--- src/rtl/odd_sort.sv ---
// rtl/odd_sort.sv - in-place ascending signed bubble sort of N RAM words over a single-port RAM
// Optional macro ODD_SORT_EARLY_EXIT_EN: finish after the first pass that performs no swap.
module odd_sort #(
    parameter int DEPTH = 32,
    parameter int WIDTH = 8
) (
    input  logic                       i_clk,
    input  logic                       i_rst,
    input  logic                       i_start,
    input  logic [$clog2(DEPTH):0]     i_count,
    output logic                       o_rden,
    output logic                       o_wren,
    output logic [$clog2(DEPTH)-1:0]   o_addr,
    output logic signed [WIDTH-1:0]    o_wdata,
    input  logic signed [WIDTH-1:0]    i_rdata,
    output logic                       o_busy,
    output logic                       o_done,
    output logic [$clog2(DEPTH)-1:0]   o_pass_cnt
);

    localparam int AW = $clog2(DEPTH);
    localparam int CW = AW + 1;

    typedef enum logic [3:0] {
        S_IDLE,
        S_RD_A,
        S_LD_A,
        S_RD_B,
        S_LD_B,
        S_CMP,
        S_WR_A,
        S_WR_B,
        S_ADV,
        S_DONE
    } state_t;

    state_t                    r_state;
    state_t                    w_next;

    logic [CW-1:0]             r_n;
    logic [CW-1:0]             r_p;
    logic [CW-1:0]             r_j;
    logic signed [WIDTH-1:0]   r_a;
    logic signed [WIDTH-1:0]   r_b;

    logic                      w_accept;
    logic [CW-1:0]             w_n_cap;
    logic [CW-1:0]             w_lim;
    logic [CW-1:0]             w_j1;
    logic                      w_more;
    logic                      w_last_pass;
    logic                      w_end_sort;

    assign w_accept    = i_start && (r_state == S_IDLE || r_state == S_DONE);
    assign w_n_cap     = (i_count > CW'(DEPTH)) ? CW'(DEPTH) : i_count;
    // Extra top bit keeps n-1-p and j+1 exact when n equals DEPTH.
    assign w_lim       = r_n - CW'(1) - r_p;
    assign w_j1        = r_j + CW'(1);
    assign w_more      = w_j1 < w_lim;
    assign w_last_pass = (r_p + CW'(1)) == (r_n - CW'(1));

`ifdef ODD_SORT_EARLY_EXIT_EN
    logic                      r_swap;

    assign w_end_sort  = w_last_pass || !r_swap;

    always_ff @(posedge i_clk) begin
        if (i_rst) begin
            r_swap <= 1'b0;
        end else if (r_state == S_RD_A) begin
            r_swap <= 1'b0;
        end else if (r_state == S_WR_A) begin
            r_swap <= 1'b1;
        end
    end
`else
    assign w_end_sort  = w_last_pass;
`endif

    always_ff @(posedge i_clk) begin
        if (i_rst) begin
            r_state <= S_IDLE;
        end else begin
            r_state <= w_next;
        end
    end

    always_ff @(posedge i_clk) begin
        if (i_rst) begin
            r_n <= '0;
            r_p <= '0;
            r_j <= '0;
            r_a <= '0;
            r_b <= '0;
        end else begin
            case (r_state)
                S_IDLE, S_DONE: begin
                    if (w_accept) begin
                        r_n <= w_n_cap;
                        r_p <= '0;
                        r_j <= '0;
                    end
                end
                S_LD_A: r_a <= i_rdata;
                S_LD_B: r_b <= i_rdata;
                S_CMP: begin
                    // No swap: the larger (or equal) right value carries forward.
                    if (!(r_a > r_b)) begin
                        r_a <= r_b;
                    end
                end
                S_ADV: begin
                    if (w_more) begin
                        r_j <= w_j1;
                    end else begin
                        r_p <= r_p + CW'(1);
                        r_j <= '0;
                    end
                end
                default: ;
            endcase
        end
    end

    always_comb begin
        w_next = r_state;
        case (r_state)
            S_IDLE, S_DONE: begin
                if (w_accept) begin
                    w_next = (w_n_cap < CW'(2)) ? S_DONE : S_RD_A;
                end
            end
            S_RD_A: w_next = S_LD_A;
            S_LD_A: w_next = S_RD_B;
            S_RD_B: w_next = S_LD_B;
            S_LD_B: w_next = S_CMP;
            S_CMP:  w_next = (r_a > r_b) ? S_WR_A : S_ADV;
            S_WR_A: w_next = S_WR_B;
            S_WR_B: w_next = S_ADV;
            S_ADV: begin
                if (w_more) begin
                    w_next = S_RD_B;
                end else if (w_end_sort) begin
                    w_next = S_DONE;
                end else begin
                    w_next = S_RD_A;
                end
            end
            default: w_next = S_IDLE;
        endcase
    end

    always_comb begin
        o_rden  = 1'b0;
        o_wren  = 1'b0;
        o_addr  = '0;
        o_wdata = '0;
        case (r_state)
            S_RD_A: o_rden = 1'b1;
            S_RD_B: begin
                o_rden = 1'b1;
                o_addr = w_j1[AW-1:0];
            end
            S_WR_A: begin
                o_wren  = 1'b1;
                o_addr  = r_j[AW-1:0];
                o_wdata = r_b;
            end
            S_WR_B: begin
                o_wren  = 1'b1;
                o_addr  = w_j1[AW-1:0];
                o_wdata = r_a;
            end
            default: ;
        endcase
    end

    assign o_busy     = (r_state != S_IDLE) && (r_state != S_DONE);
    assign o_done     = (r_state == S_DONE);
    assign o_pass_cnt = r_p[AW-1:0];

endmodule

--- config.mk ---
export PLATFORM = ihp-sg13g2
export DESIGN_NAME = odd_sort
export DESIGN_NICKNAME = d
export VERILOG_FILES = /design/src/rtl/odd_sort.sv
export SDC_FILE = /design/constraint.sdc
export NUM_CORES = 1
export LEC_CHECK = 0
export ABC_AREA = 1
export BUFFER_PORTS_ARGS = -buffer_cell sg13g2_buf_4
export CORE_ASPECT_RATIO = 1.1
export CORE_MARGIN = 20
export CORE_UTILIZATION = 60
export CTS_BUF_LIST = sg13g2_buf_4 sg13g2_buf_8
export DETAILED_ROUTE_END_ITERATION = 10
export PLACE_DENSITY = 0.84
export SETUP_SLACK_MARGIN = 0.5
export SYNTH_ARGS = -nofsm -noshare
export SYNTH_HDL_FRONTEND = slang
export SYNTH_SLANG_ARGS = --single-unit
--- constraint.sdc ---
create_clock -name i_clk -period 2.9 [get_ports i_clk]
set_input_delay 0.29 -clock i_clk [delete_from_list [all_inputs] [get_ports i_clk]]
set_output_delay 0.29 -clock i_clk [all_outputs]
set_load 0.005 [all_outputs]
==> metrics.cfg, run 1 <==
[run_status]
status = finished, final reports clean

[synthesis]
yosysSeqAreaShare_pct = 39.5
synth.most_common_cell = nand2_1
synth.area.top_cells = dfrbpq_1 (40%), nand2_1 (13%), o21ai_1 (8.3%), a21oi_1 (6.7%), xnor2_1 (5.5%)
syn_inst = 370
syn-cell-area_mm2 = 0.00471
synth.avg_cell_area_um2 = 12.7
netlist_top_cells_count = nand2_1 (82), o21ai_1 (43), dfrbpq_1 (38)
yosys.area.top_type = dfrbpq_1
yosys_warnings = 1
netlist.area_leader.share_pct = 39.5
synthDistinctLibCells = 25
ys.flop_type = dfrbpq_1
ys_ff_latch = 38

[route]
antenna_left = 0
first_pass_iters = 4
wl_metal4_um = 472
wire_per_inst_um = 19.3
route.detailed.drc = 0
vias = 2515
drtIter0Drc = 153
metal3WireLength_mm = 3.44
wl_metal2_mm = 4.92
routed_wl_mm = 8.83
routed_via_density = 5.50

[placed_design]
pre_cts_ws_ps = 976
port_buffers = 38
dp.cells = 446
routabilityCongestion = 0.518
placed_area_mm2 = 0.00553
place_hpwl_mm = 7.27

[clock_tree]
path_clk_slew_ps = 40
cts_buffer_depth = 2
cts.repair.resized = 0
htreeDepth = 3
clock-root-buffer = buf_4
tritoncts = built
ctsHoldBuffers = 0
cts_buffers = 9
cts_sinks = 38
cts_setup_buffers = 0
clk_latency_ps = 220

[timing]
tightestPinTransition_ps = 296
setup_viol = 0
grt_setup_unrepaired = false
finalCriticalPeriod_ps = 1960
clock_skew_ps = 4.05
fin_ws_ps = 941
fin_crit_sh_pct = 67.5
timing.fmax_ghz = 0.511
drv_slew = 0
finalSetupTns_ps = 0
hold_viol_final = 0
slew_headroom_pct = 88.2
drv_fanout = 0
whs_ps = 260

[layout]
fin_area_mm2 = 0.00567
finalNetCount = 474
stdcell_count = 457
multi_input_area_mm2 = 0.00252
drive_gt1_share_pct = 13.1
area_growth_pct = 20.4
post-route-util_pct = 77.6
fillers = 349
antenna_cells = 0
layout.area.seq_mm2 = 0.00186

[floorplanning]
core_region_area_mm2 = 0.00730
die-height_um = 133
initial_core_util_pct = 64.5
well_tap_count = 0
design.die.area_mm2 = 0.0165
ios = 39
num_rows = 23
die_w_um = 124

[pwr]
power_density_mw_per_mm2 = 347
p_leak_nw = 131
vdd_drop_max_uv = 4190
total_power_mw = 1.96

[worst_setup_path]
cp-end-kind = register
path_class = reg2reg
start_kind = register
cp.required_ps = 2990
cp_max_fo = 6
arrival_ps = 2050

[grt]
grt_max_degree = 9
grt_pass1_vias = 2485
grt_overflow = 0
antenna_found_initial = 0
grt_pass1_wl_mm = 14.7
grt_usage_pct = 7.73

[min_path]
hold_path_class = in2reg

[flow_run]
drv_cap = 0

final cells by class:
cell class / count / share of cell area [%]
tie cells: 38 / 4.86
multi-input cells: 279 / 44.4
clock buffers: 9 / 2.30
repair buffers: 53 / 11.6
inverters: 38 / 3.78
flip-flops and latches: 38 / 32.8
clock inverters: 2 / 0.192
path summary, 6_finish.rpt:
path                            cells past startpoint     end        from  slack [ps]
worst max-delay path                               15  r_j[3]      r_n[0]         940
worst min-delay path                                3  r_n[0]  i_count[0]         260
worst max register to register                     15  r_j[3]      r_n[0]         940
worst min register to register                      2  r_j[4]      r_j[4]         320
metal layers:
metal   vias to the layer above  track usage, %  part of all wire, %
Metal1                     1362               -                    -
Metal2                     1082            21.9                   56
Metal3                       71            10.4                   39
Metal4                        0           0.256                  5.3
Metal5                        -               0                    0
kinds of logic after synthesis:
logic type	count (synthesis)	synth area share, %
other	1	0.154
buffers and inverters	52	6.86
AND/OR/NAND/NOR	165	28.0
flip-flops	38	39.5
XOR/XNOR	25	7.71
AO/OA/AOI/OAI	89	17.7
power by group:
group	internal, mW	total (mW)	switching, mW
Clock	0.116	0.234	0.118
Sequential	0.873	0.950	0.0776
Combinational	0.338	0.781	0.443
Total	1.33	1.96	0.638
state kept, by name (all words and copies together), names as in the netlist:
name	count
r_state	4
r_b	8
r_a	8
r_j	6
r_n	6
r_p	6
placed cells by master (no fill, tap or decap):
| cell | n |
|---|---|
| nor2_1 | 33 |
| dfrbpq_1 | 38 |
| a21o_1 | 4 |
| xnor2_1 | 18 |
| nand4_1 | 1 |
| inv_4 | 1 |
| inv_1 | 38 |
| buf_1 | 15 |
| nand2b_2 | 1 |
| o21ai_1 | 43 |
| inv_2 | 1 |
| nand3_1 | 16 |
| buf_4 | 47 |
| xor2_1 | 7 |
| nand2_2 | 3 |
| nor2b_1 | 5 |
| nor3_2 | 1 |
| a21oi_1 | 35 |
| tiehi | 38 |
| nand2b_1 | 7 |
| nor3_1 | 7 |
| nand2_1 | 82 |
| nor2_2 | 6 |
| or2_1 | 3 |
| a22oi_1 | 7 |
critical path: stages (launching register included):
cell	delay [ps]
dfrbpq_1	240
nor2_2	100
nand2_2	80
or2_1	130
xnor2_1	140
xnor2_1	140
nand2b_2	130
nand2_1	60
xnor2_1	90
nand2b_1	70
nand2_1	60
nand3_1	220
buf_1	170
inv_2	70
nand2_1	60
a21oi_1	70
Note: power is estimated with default switching activity, not from simulation.
==> run 2, diff against run 1 <==
clock period = 2 ns   (was 2.9 ns; I/O delays follow)
==> run 2 against run 1 <==
Clock power grew 56%. Critical path depth grew 4. Register-to-register slack lost 690 ps. Largest power group unchanged. Highest routed layer is now Metal5.
==> metrics.cfg, run 2 (synthesis gave the netlist of run 1 again) <==
[route]
route.top_layer_used = Metal5
routed_wl_mm = 9.55  ; +8.1%
metal3WireLength_mm = 3.61  ; +5.1%
vias = 2642  ; +5.0%
routed_via_density = 5.39  ; -2.0%
drtIter0Drc = 159  ; +3.9%
wl_metal4_um = 564  ; +19%
antenna_left = 0  ; unchanged
first_pass_iters = 4  ; unchanged
wire_per_inst_um = 19.5  ; +0.82%
route.detailed.drc = 0  ; unchanged
wl_metal2_mm = 5.36  ; +8.9%

[layout]
antenna_cells = 0  ; unchanged
drive_gt1_share_pct = 20.0  ; +6.9 points
area_growth_pct = 28.4
fillers = 292  ; -16%
finalNetCount = 502  ; +5.9%
final_cell_mix = nand2_1 (69), buf_4 (49), o21ai_1 (43), inv_1 (39), buf_1 (39)
top_regs = r_a (8), r_b (8)
final_common_cell = nand2_1

[pwr]
power_density_mw_per_mm2 = 500  ; +44%
vdd_drop_max_uv = 3500  ; -16%
total_power_mw = 3.02  ; +54%
p_leak_nw = 120  ; -7.8%

[timing]
fin_crit_sh_pct = 87.6  ; +20 points
drv_fanout = 0  ; unchanged
slew_headroom_pct = 89.1  ; +0.89 points
clock_skew_ps = 7.37  ; +3.32 ps
finalCriticalPeriod_ps = 1750  ; -207 ps
grt_setup_unrepaired = true
setup_viol = 0  ; unchanged
timing.fmax_ghz = 0.571  ; +12%
fin_ws_ps = 249  ; -693 ps
hold_viol_final = 0  ; unchanged
tightestPinTransition_ps = 274  ; -22.4 ps
drv_slew = 0  ; unchanged
finalSetupTns_ps = 0  ; unchanged

[clock_tree]
clk_latency_ps = 230  ; about the same
htreeDepth = 3  ; unchanged
cts_sinks = 38  ; unchanged
cts_buffers = 9  ; unchanged
path_clk_slew_ps = 40  ; about the same
tritoncts = built
clock-root-buffer = buf_4
cts_buffer_depth = 2  ; unchanged

[worst_setup_path]
cp_common_cell = nand2_2
path_class = reg2reg
cp-end-kind = register
cp.required_ps = 2100  ; -890 ps
arrival_ps = 1850  ; -200 ps
cp_cell_sequence = nor2_2, nand2_2, buf_1, nand3_1, inv_1, o21ai_1, nand2_1, nand2_2, nand2b_2, nand2_2, xnor2_1, nand2b_1, nand2_2, nand3_1, buf_1, buf_2, inv_4, nand2_2, a21oi_2
start_kind = register
cp_max_fo = 6  ; unchanged
worst_path_largest_cell_delay_ps = 220  ; -20 ps
critPathSlowestCell = dfrbpq_2

[grt]
grt_pass1_wl_mm = 14.6  ; -0.64%
grt_overflow = 0  ; unchanged
grt_usage_pct = 7.85  ; +0.12 points
grt_pass1_vias = 2416  ; -2.8%
antenna_found_initial = 0  ; unchanged
grt_max_degree = 9  ; unchanged

[placed_design]
pre_cts_ws_ps = 190  ; -786 ps
place_hpwl_mm = 7.09  ; -2.5%
port_buffers = 38  ; unchanged
routabilityCongestion = 0.519  ; +0.15%

[floorplanning]
initial_core_util_pct = 64.5  ; unchanged
die-height_um = 133  ; unchanged
well_tap_count = 0  ; unchanged
core_region_area_mm2 = 0.00730  ; unchanged
num_rows = 23  ; unchanged
design.die.area_mm2 = 0.0165  ; unchanged
die_w_um = 124  ; unchanged
ios = 39  ; unchanged

[run_status]
status = finished, final reports clean

[min_path]
hold_path_class = in2reg

[flow_run]
drv_cap = 0  ; unchanged

run 2: changes by cell type in the layout (fill, tap and decap cells not counted), moves of 5 or more:
| cell | previous run | this run |
|---|---|---|
| buf_1 | 15 | 39 |
| nand2_1 | 82 | 69 |
| nand2_2 | 3 | 16 |
| a21oi_1 | 35 | 30 |
| a21oi_2 | 0 | 5 |
run 2: layer usage:
metal   global-route usage, %  up-vias
Metal4                  0.199        3
Metal5                      0        -
Metal1                      -     1424
Metal2                   23.0     1138
Metal3                   9.97       77
run 2: path summary, 6_finish.rpt:
check              from     end  slack, ps  cells after the start
min          i_count[3]  r_n[3]        160                      3
max reg2reg      r_n[0]  r_j[4]        250                     19
max              r_n[0]  r_j[4]        250                     19
min reg2reg      r_b[0]  r_b[0]        310                      2
run 2: final cells by class:
class	count	area, µm²	area share, %
tie cells	38	276	4.56
repair buffers	81	882	14.6
multi-input cells	279	2630	43.4
clock inverters	7	38.1	0.630
clock buffers	9	131	2.16
inverters	38	225	3.72
flip-flops and latches	38	1870	30.9
run 2: metrics by stage:
stage / cells / util, % / instance area [µm²] / hold WS, ps
2_1_floorplan: 407 / - / 4980 / 285
3_3_place_gp: 448 / 76.0 / 5550 / 305
3_5_place_dp: 448 / 76.0 / 5550 / 314
4_1_cts: 472 / 79.4 / 5800 / 151
5_1_grt: 490 / 82.8 / 6050 / 139
6_report: 490 / 82.8 / 6050 / 163
run 2: worst max-delay path: cells and delay by family, from the launching register on:
family                 cells  cell delay, ps
XOR/XNOR                   1             100
AND/OR/NAND/NOR           11             750
AO/OA/AOI/OAI              2             210
buffers and inverters      5             360
flip-flops                 1             220
run 2: repair_timing:
item / CTS / global route
hold buffers: 0 / 0
gates resized for setup: 7 / 31
setup buffers: 8 / 18
pin swaps: 8 / 20
setup endpoints to repair: 24 / 35
run 2: where the power goes:
group	internal [mW]	switching [mW]
Combinational	0.564	0.715
Sequential	1.27	0.109
Clock	0.176	0.190
==> run 3, diff against run 2 <==
CELL_PAD_IN_SITES_DETAIL_PLACEMENT = 1   (was not set)
CELL_PAD_IN_SITES_GLOBAL_PLACEMENT = 1   (was not set)
CORE_UTILIZATION = 45   (was 60)
PLACE_DENSITY = not set   (was 0.84)
PLACE_DENSITY_LB_ADDON = 0.1   (was not set)
==> run 3 against run 2 <==
Total power up 4.8%. Critical path depth fell by 3. Hold slack gained 6.3 ps. Sequential share of layout area fell by 0.44 points. Clock power is essentially flat. Combinational power grew 11%. Design area up 1.5%. Clock skew is 1.7 ps lower. Count of clock-buffer cells in the layout stayed put. Critical path type unchanged. Largest cell class unchanged. Largest power group is now combinational logic.
==> metrics.cfg, run 3 (synthesis gave the netlist of run 1 again) <==
[min_path]
hold_path_end = r_n[2]
whs_path_depth = 3  ; unchanged
hold_path_class = in2reg
hp-start = i_count[2]

[clock_tree]
cts_sinks = 38  ; unchanged
path_clk_slew_ps = 40  ; about the same
cts_buffer_depth = 2  ; unchanged
clk_latency_ps = 230  ; about the same
htreeDepth = 3  ; unchanged
clock-root-buffer = buf_4
cts_buffers = 9  ; unchanged
tritoncts = built

[grt]
antenna_found_initial = 0  ; unchanged
grt_pass1_wl_mm = 17.2  ; +18%
grt_pass1_vias = 2722  ; +13%
grt_overflow = 0  ; unchanged
grt_usage_pct = 7.55  ; -0.30 points
grt_max_degree = 9  ; unchanged

[timing]
timing.fmax_ghz = 0.546  ; -4.3%
hold_viol_final = 0  ; unchanged
drv_fanout = 0  ; unchanged
drv_slew = 0  ; unchanged
finalSetupTns_ps = 0  ; unchanged
tightestPinTransition_ps = 312  ; +37.7 ps
finalCriticalPeriod_ps = 1830  ; +79.6 ps
slew_headroom_pct = 87.6  ; -1.5 points
fin_crit_sh_pct = 91.5  ; +4.0 points
clock_skew_ps = 5.72  ; -1.65 ps
setup_viol = 0  ; unchanged
grt_setup_unrepaired = true

[worst_setup_path]
cp_cell_sequence = nor2_2, nand2_2, or2_1, buf_1, nor2_2, xor2_1, xor2_1, xnor2_1, nand2b_1, nand2_2, nand3_1, buf_2, nand2_2, inv_4, nor2_2, nor2_2
cp-end-kind = register
cp_common_cell = nor2_2
reg2reg_from = r_n[0]
worst-r2r-setup-slack_ps = 170  ; -80 ps
r2r_cells = 16  ; -3
cp_max_fo = 7  ; +1
cp_top_family = simple AND/OR/NAND/NOR gates
start_kind = register
path_class = reg2reg
critPathSlowestCell = dfrbpq_2
cp.required_ps = 2110  ; about the same
cp_num_buf_inv = 3  ; -2
arrival_ps = 1950  ; +100 ps
r2r_end = r_p[0]
worst_path_largest_cell_delay_ps = 210  ; about the same

[floorplanning]
well_tap_count = 0  ; unchanged
die-height_um = 147  ; +11%
num_rows = 27  ; +17%
ios = 39  ; unchanged
initial_core_util_pct = 47.6  ; -17 points
design.die.area_mm2 = 0.0203  ; +22%
die_w_um = 138  ; +11%
core_region_area_mm2 = 0.00990  ; +36%

[pwr]
clkPwrFrac_pct = 11.5  ; -0.6 points
seqPwrFrac_pct = 43.6  ; -1.9 points
p_leak_nw = 208  ; +73%
power_density_mw_per_mm2 = 516  ; +3.2%
p_switching_mw = 1.09  ; +7.3%
comb_power_share_pct = 45.0  ; +2.6 points
intPower_mw = 2.08  ; +3.5%
p_sw_share_pct = 34.4  ; +0.81 points
vdd_drop_max_uv = 5820  ; +66%

[layout]
post-route-util_pct = 62.0  ; -21 points
final_common_cell = nand2_1
area_growth_pct = 30.4
stdcell_count = 491  ; +0.20%
finalNetCount = 504  ; +0.40%
drive_gt1_share_pct = 24.0  ; +4.0 points
top_regs = r_a (8), r_b (8)
final_cell_mix = nand2_1 (67), buf_4 (47), o21ai_1 (43), inv_1 (39), tiehi (38)
antenna_cells = 0  ; unchanged

[route]
drtIter0Drc = 171  ; +7.5%
vias = 2665  ; +0.87%
first_pass_iters = 4  ; unchanged
wire_per_inst_um = 22.8  ; +17%
route.detailed.drc = 0  ; unchanged
routed_via_density = 5.43  ; +0.67%
antenna_left = 0  ; unchanged
routed_wl_mm = 11.2  ; +17%

[flow_run]
drv_cap = 0  ; unchanged

[run_status]
status = finished, final reports clean

[placed_design]
place_hpwl_mm = 8.24  ; +16%
routabilityCongestion = 0.512  ; -1.3%
dp.cells = 449  ; +0.22%
port_buffers = 38  ; unchanged

==> run 3: cell types whose count changed in the layout (fill, tap and decap cells not counted), moves of 2 or more <==
cell and delta:
buf_4 -2, nand2_1 -2, a21oi_2 +2, a21oi_1 -2
buf_1 -7, nor2_2 +5, buf_2 +9, buf_8 +2
nor2_1 -5, nand2_2 +2
==> run 3: metal layers <==
metal	wire length, µm	global-route usage, %	part of all wire (%)
Metal5	0	0	0
Metal4	356	0	3.2
Metal3	4060	9.96	36
Metal2	6780	21.9	61
==> run 3: cell type report <==
class | count | area (µm²)
Fill cell | 743 | 3760
Multi-Input combinational cell | 279 | 2670
Sequential cell | 38 | 1870
Timing Repair Buffer | 83 | 931
Tie cell | 38 | 276
Inverter | 38 | 223
Clock buffer | 9 | 131
Clock inverter | 6 | 32.7
==> run 3: timing repair <==
action	CTS	global route
pin swaps	13	24
setup buffers	17	10
gates resized for setup	20	39
hold endpoints to repair	0	0
hold buffers	0	0
setup endpoints to repair	31	34
==> run 3: worst reg2reg max path: stages, from the launching register on <==
cell and delay, ps:
dfrbpq_2 210, nor2_2 90, nand2_2 80, or2_1 130, buf_1 80, nor2_2 60, xor2_1 140, xor2_1 160
xnor2_1 160, nand2b_1 110, nand2_2 60, nand3_1 90, buf_2 140, nand2_2 60, inv_4 60, nor2_2 60
nor2_2 40
==> run 3: power groups by stage <==
stage               combinational, mW  clock (mW)  sequential (mW)
detailed placement               1.17           0             1.38
finish                           1.42       0.364             1.38
global placement                 1.12           0             1.38
floorplan                       0.859           0             1.36
global route                     1.57       0.407             1.39
CTS                              1.28       0.378             1.37
==> run 3: stage by stage <==
stage	cell area (µm²)	setup slack, ps	power [mW]	hold WS [ps]
after floorplan	4980	440	2.22	285
after global routing	6140	13.0	3.37	161
after detailed placement	5560	143	2.56	311
final	6140	169	3.17	169
after global placement	5560	245	2.51	304
after CTS	5910	307	3.03	144
==> run 3: worst max-delay path by stage <==
stage | from | end | slack (ps) | depth (start not counted)
2_1_floorplan | r_n[0] | r_p[4] | 440 | 16
3_3_place_gp | r_n[0] | r_p[4] | 240 | 16
3_5_place_dp | r_n[0] | r_p[4] | 140 | 16
4_1_cts | r_n[0] | r_p[4] | 310 | 16
5_1_grt | r_n[0] | r_p[0] | 10 | 15
6_report | r_n[0] | r_p[0] | 170 | 16
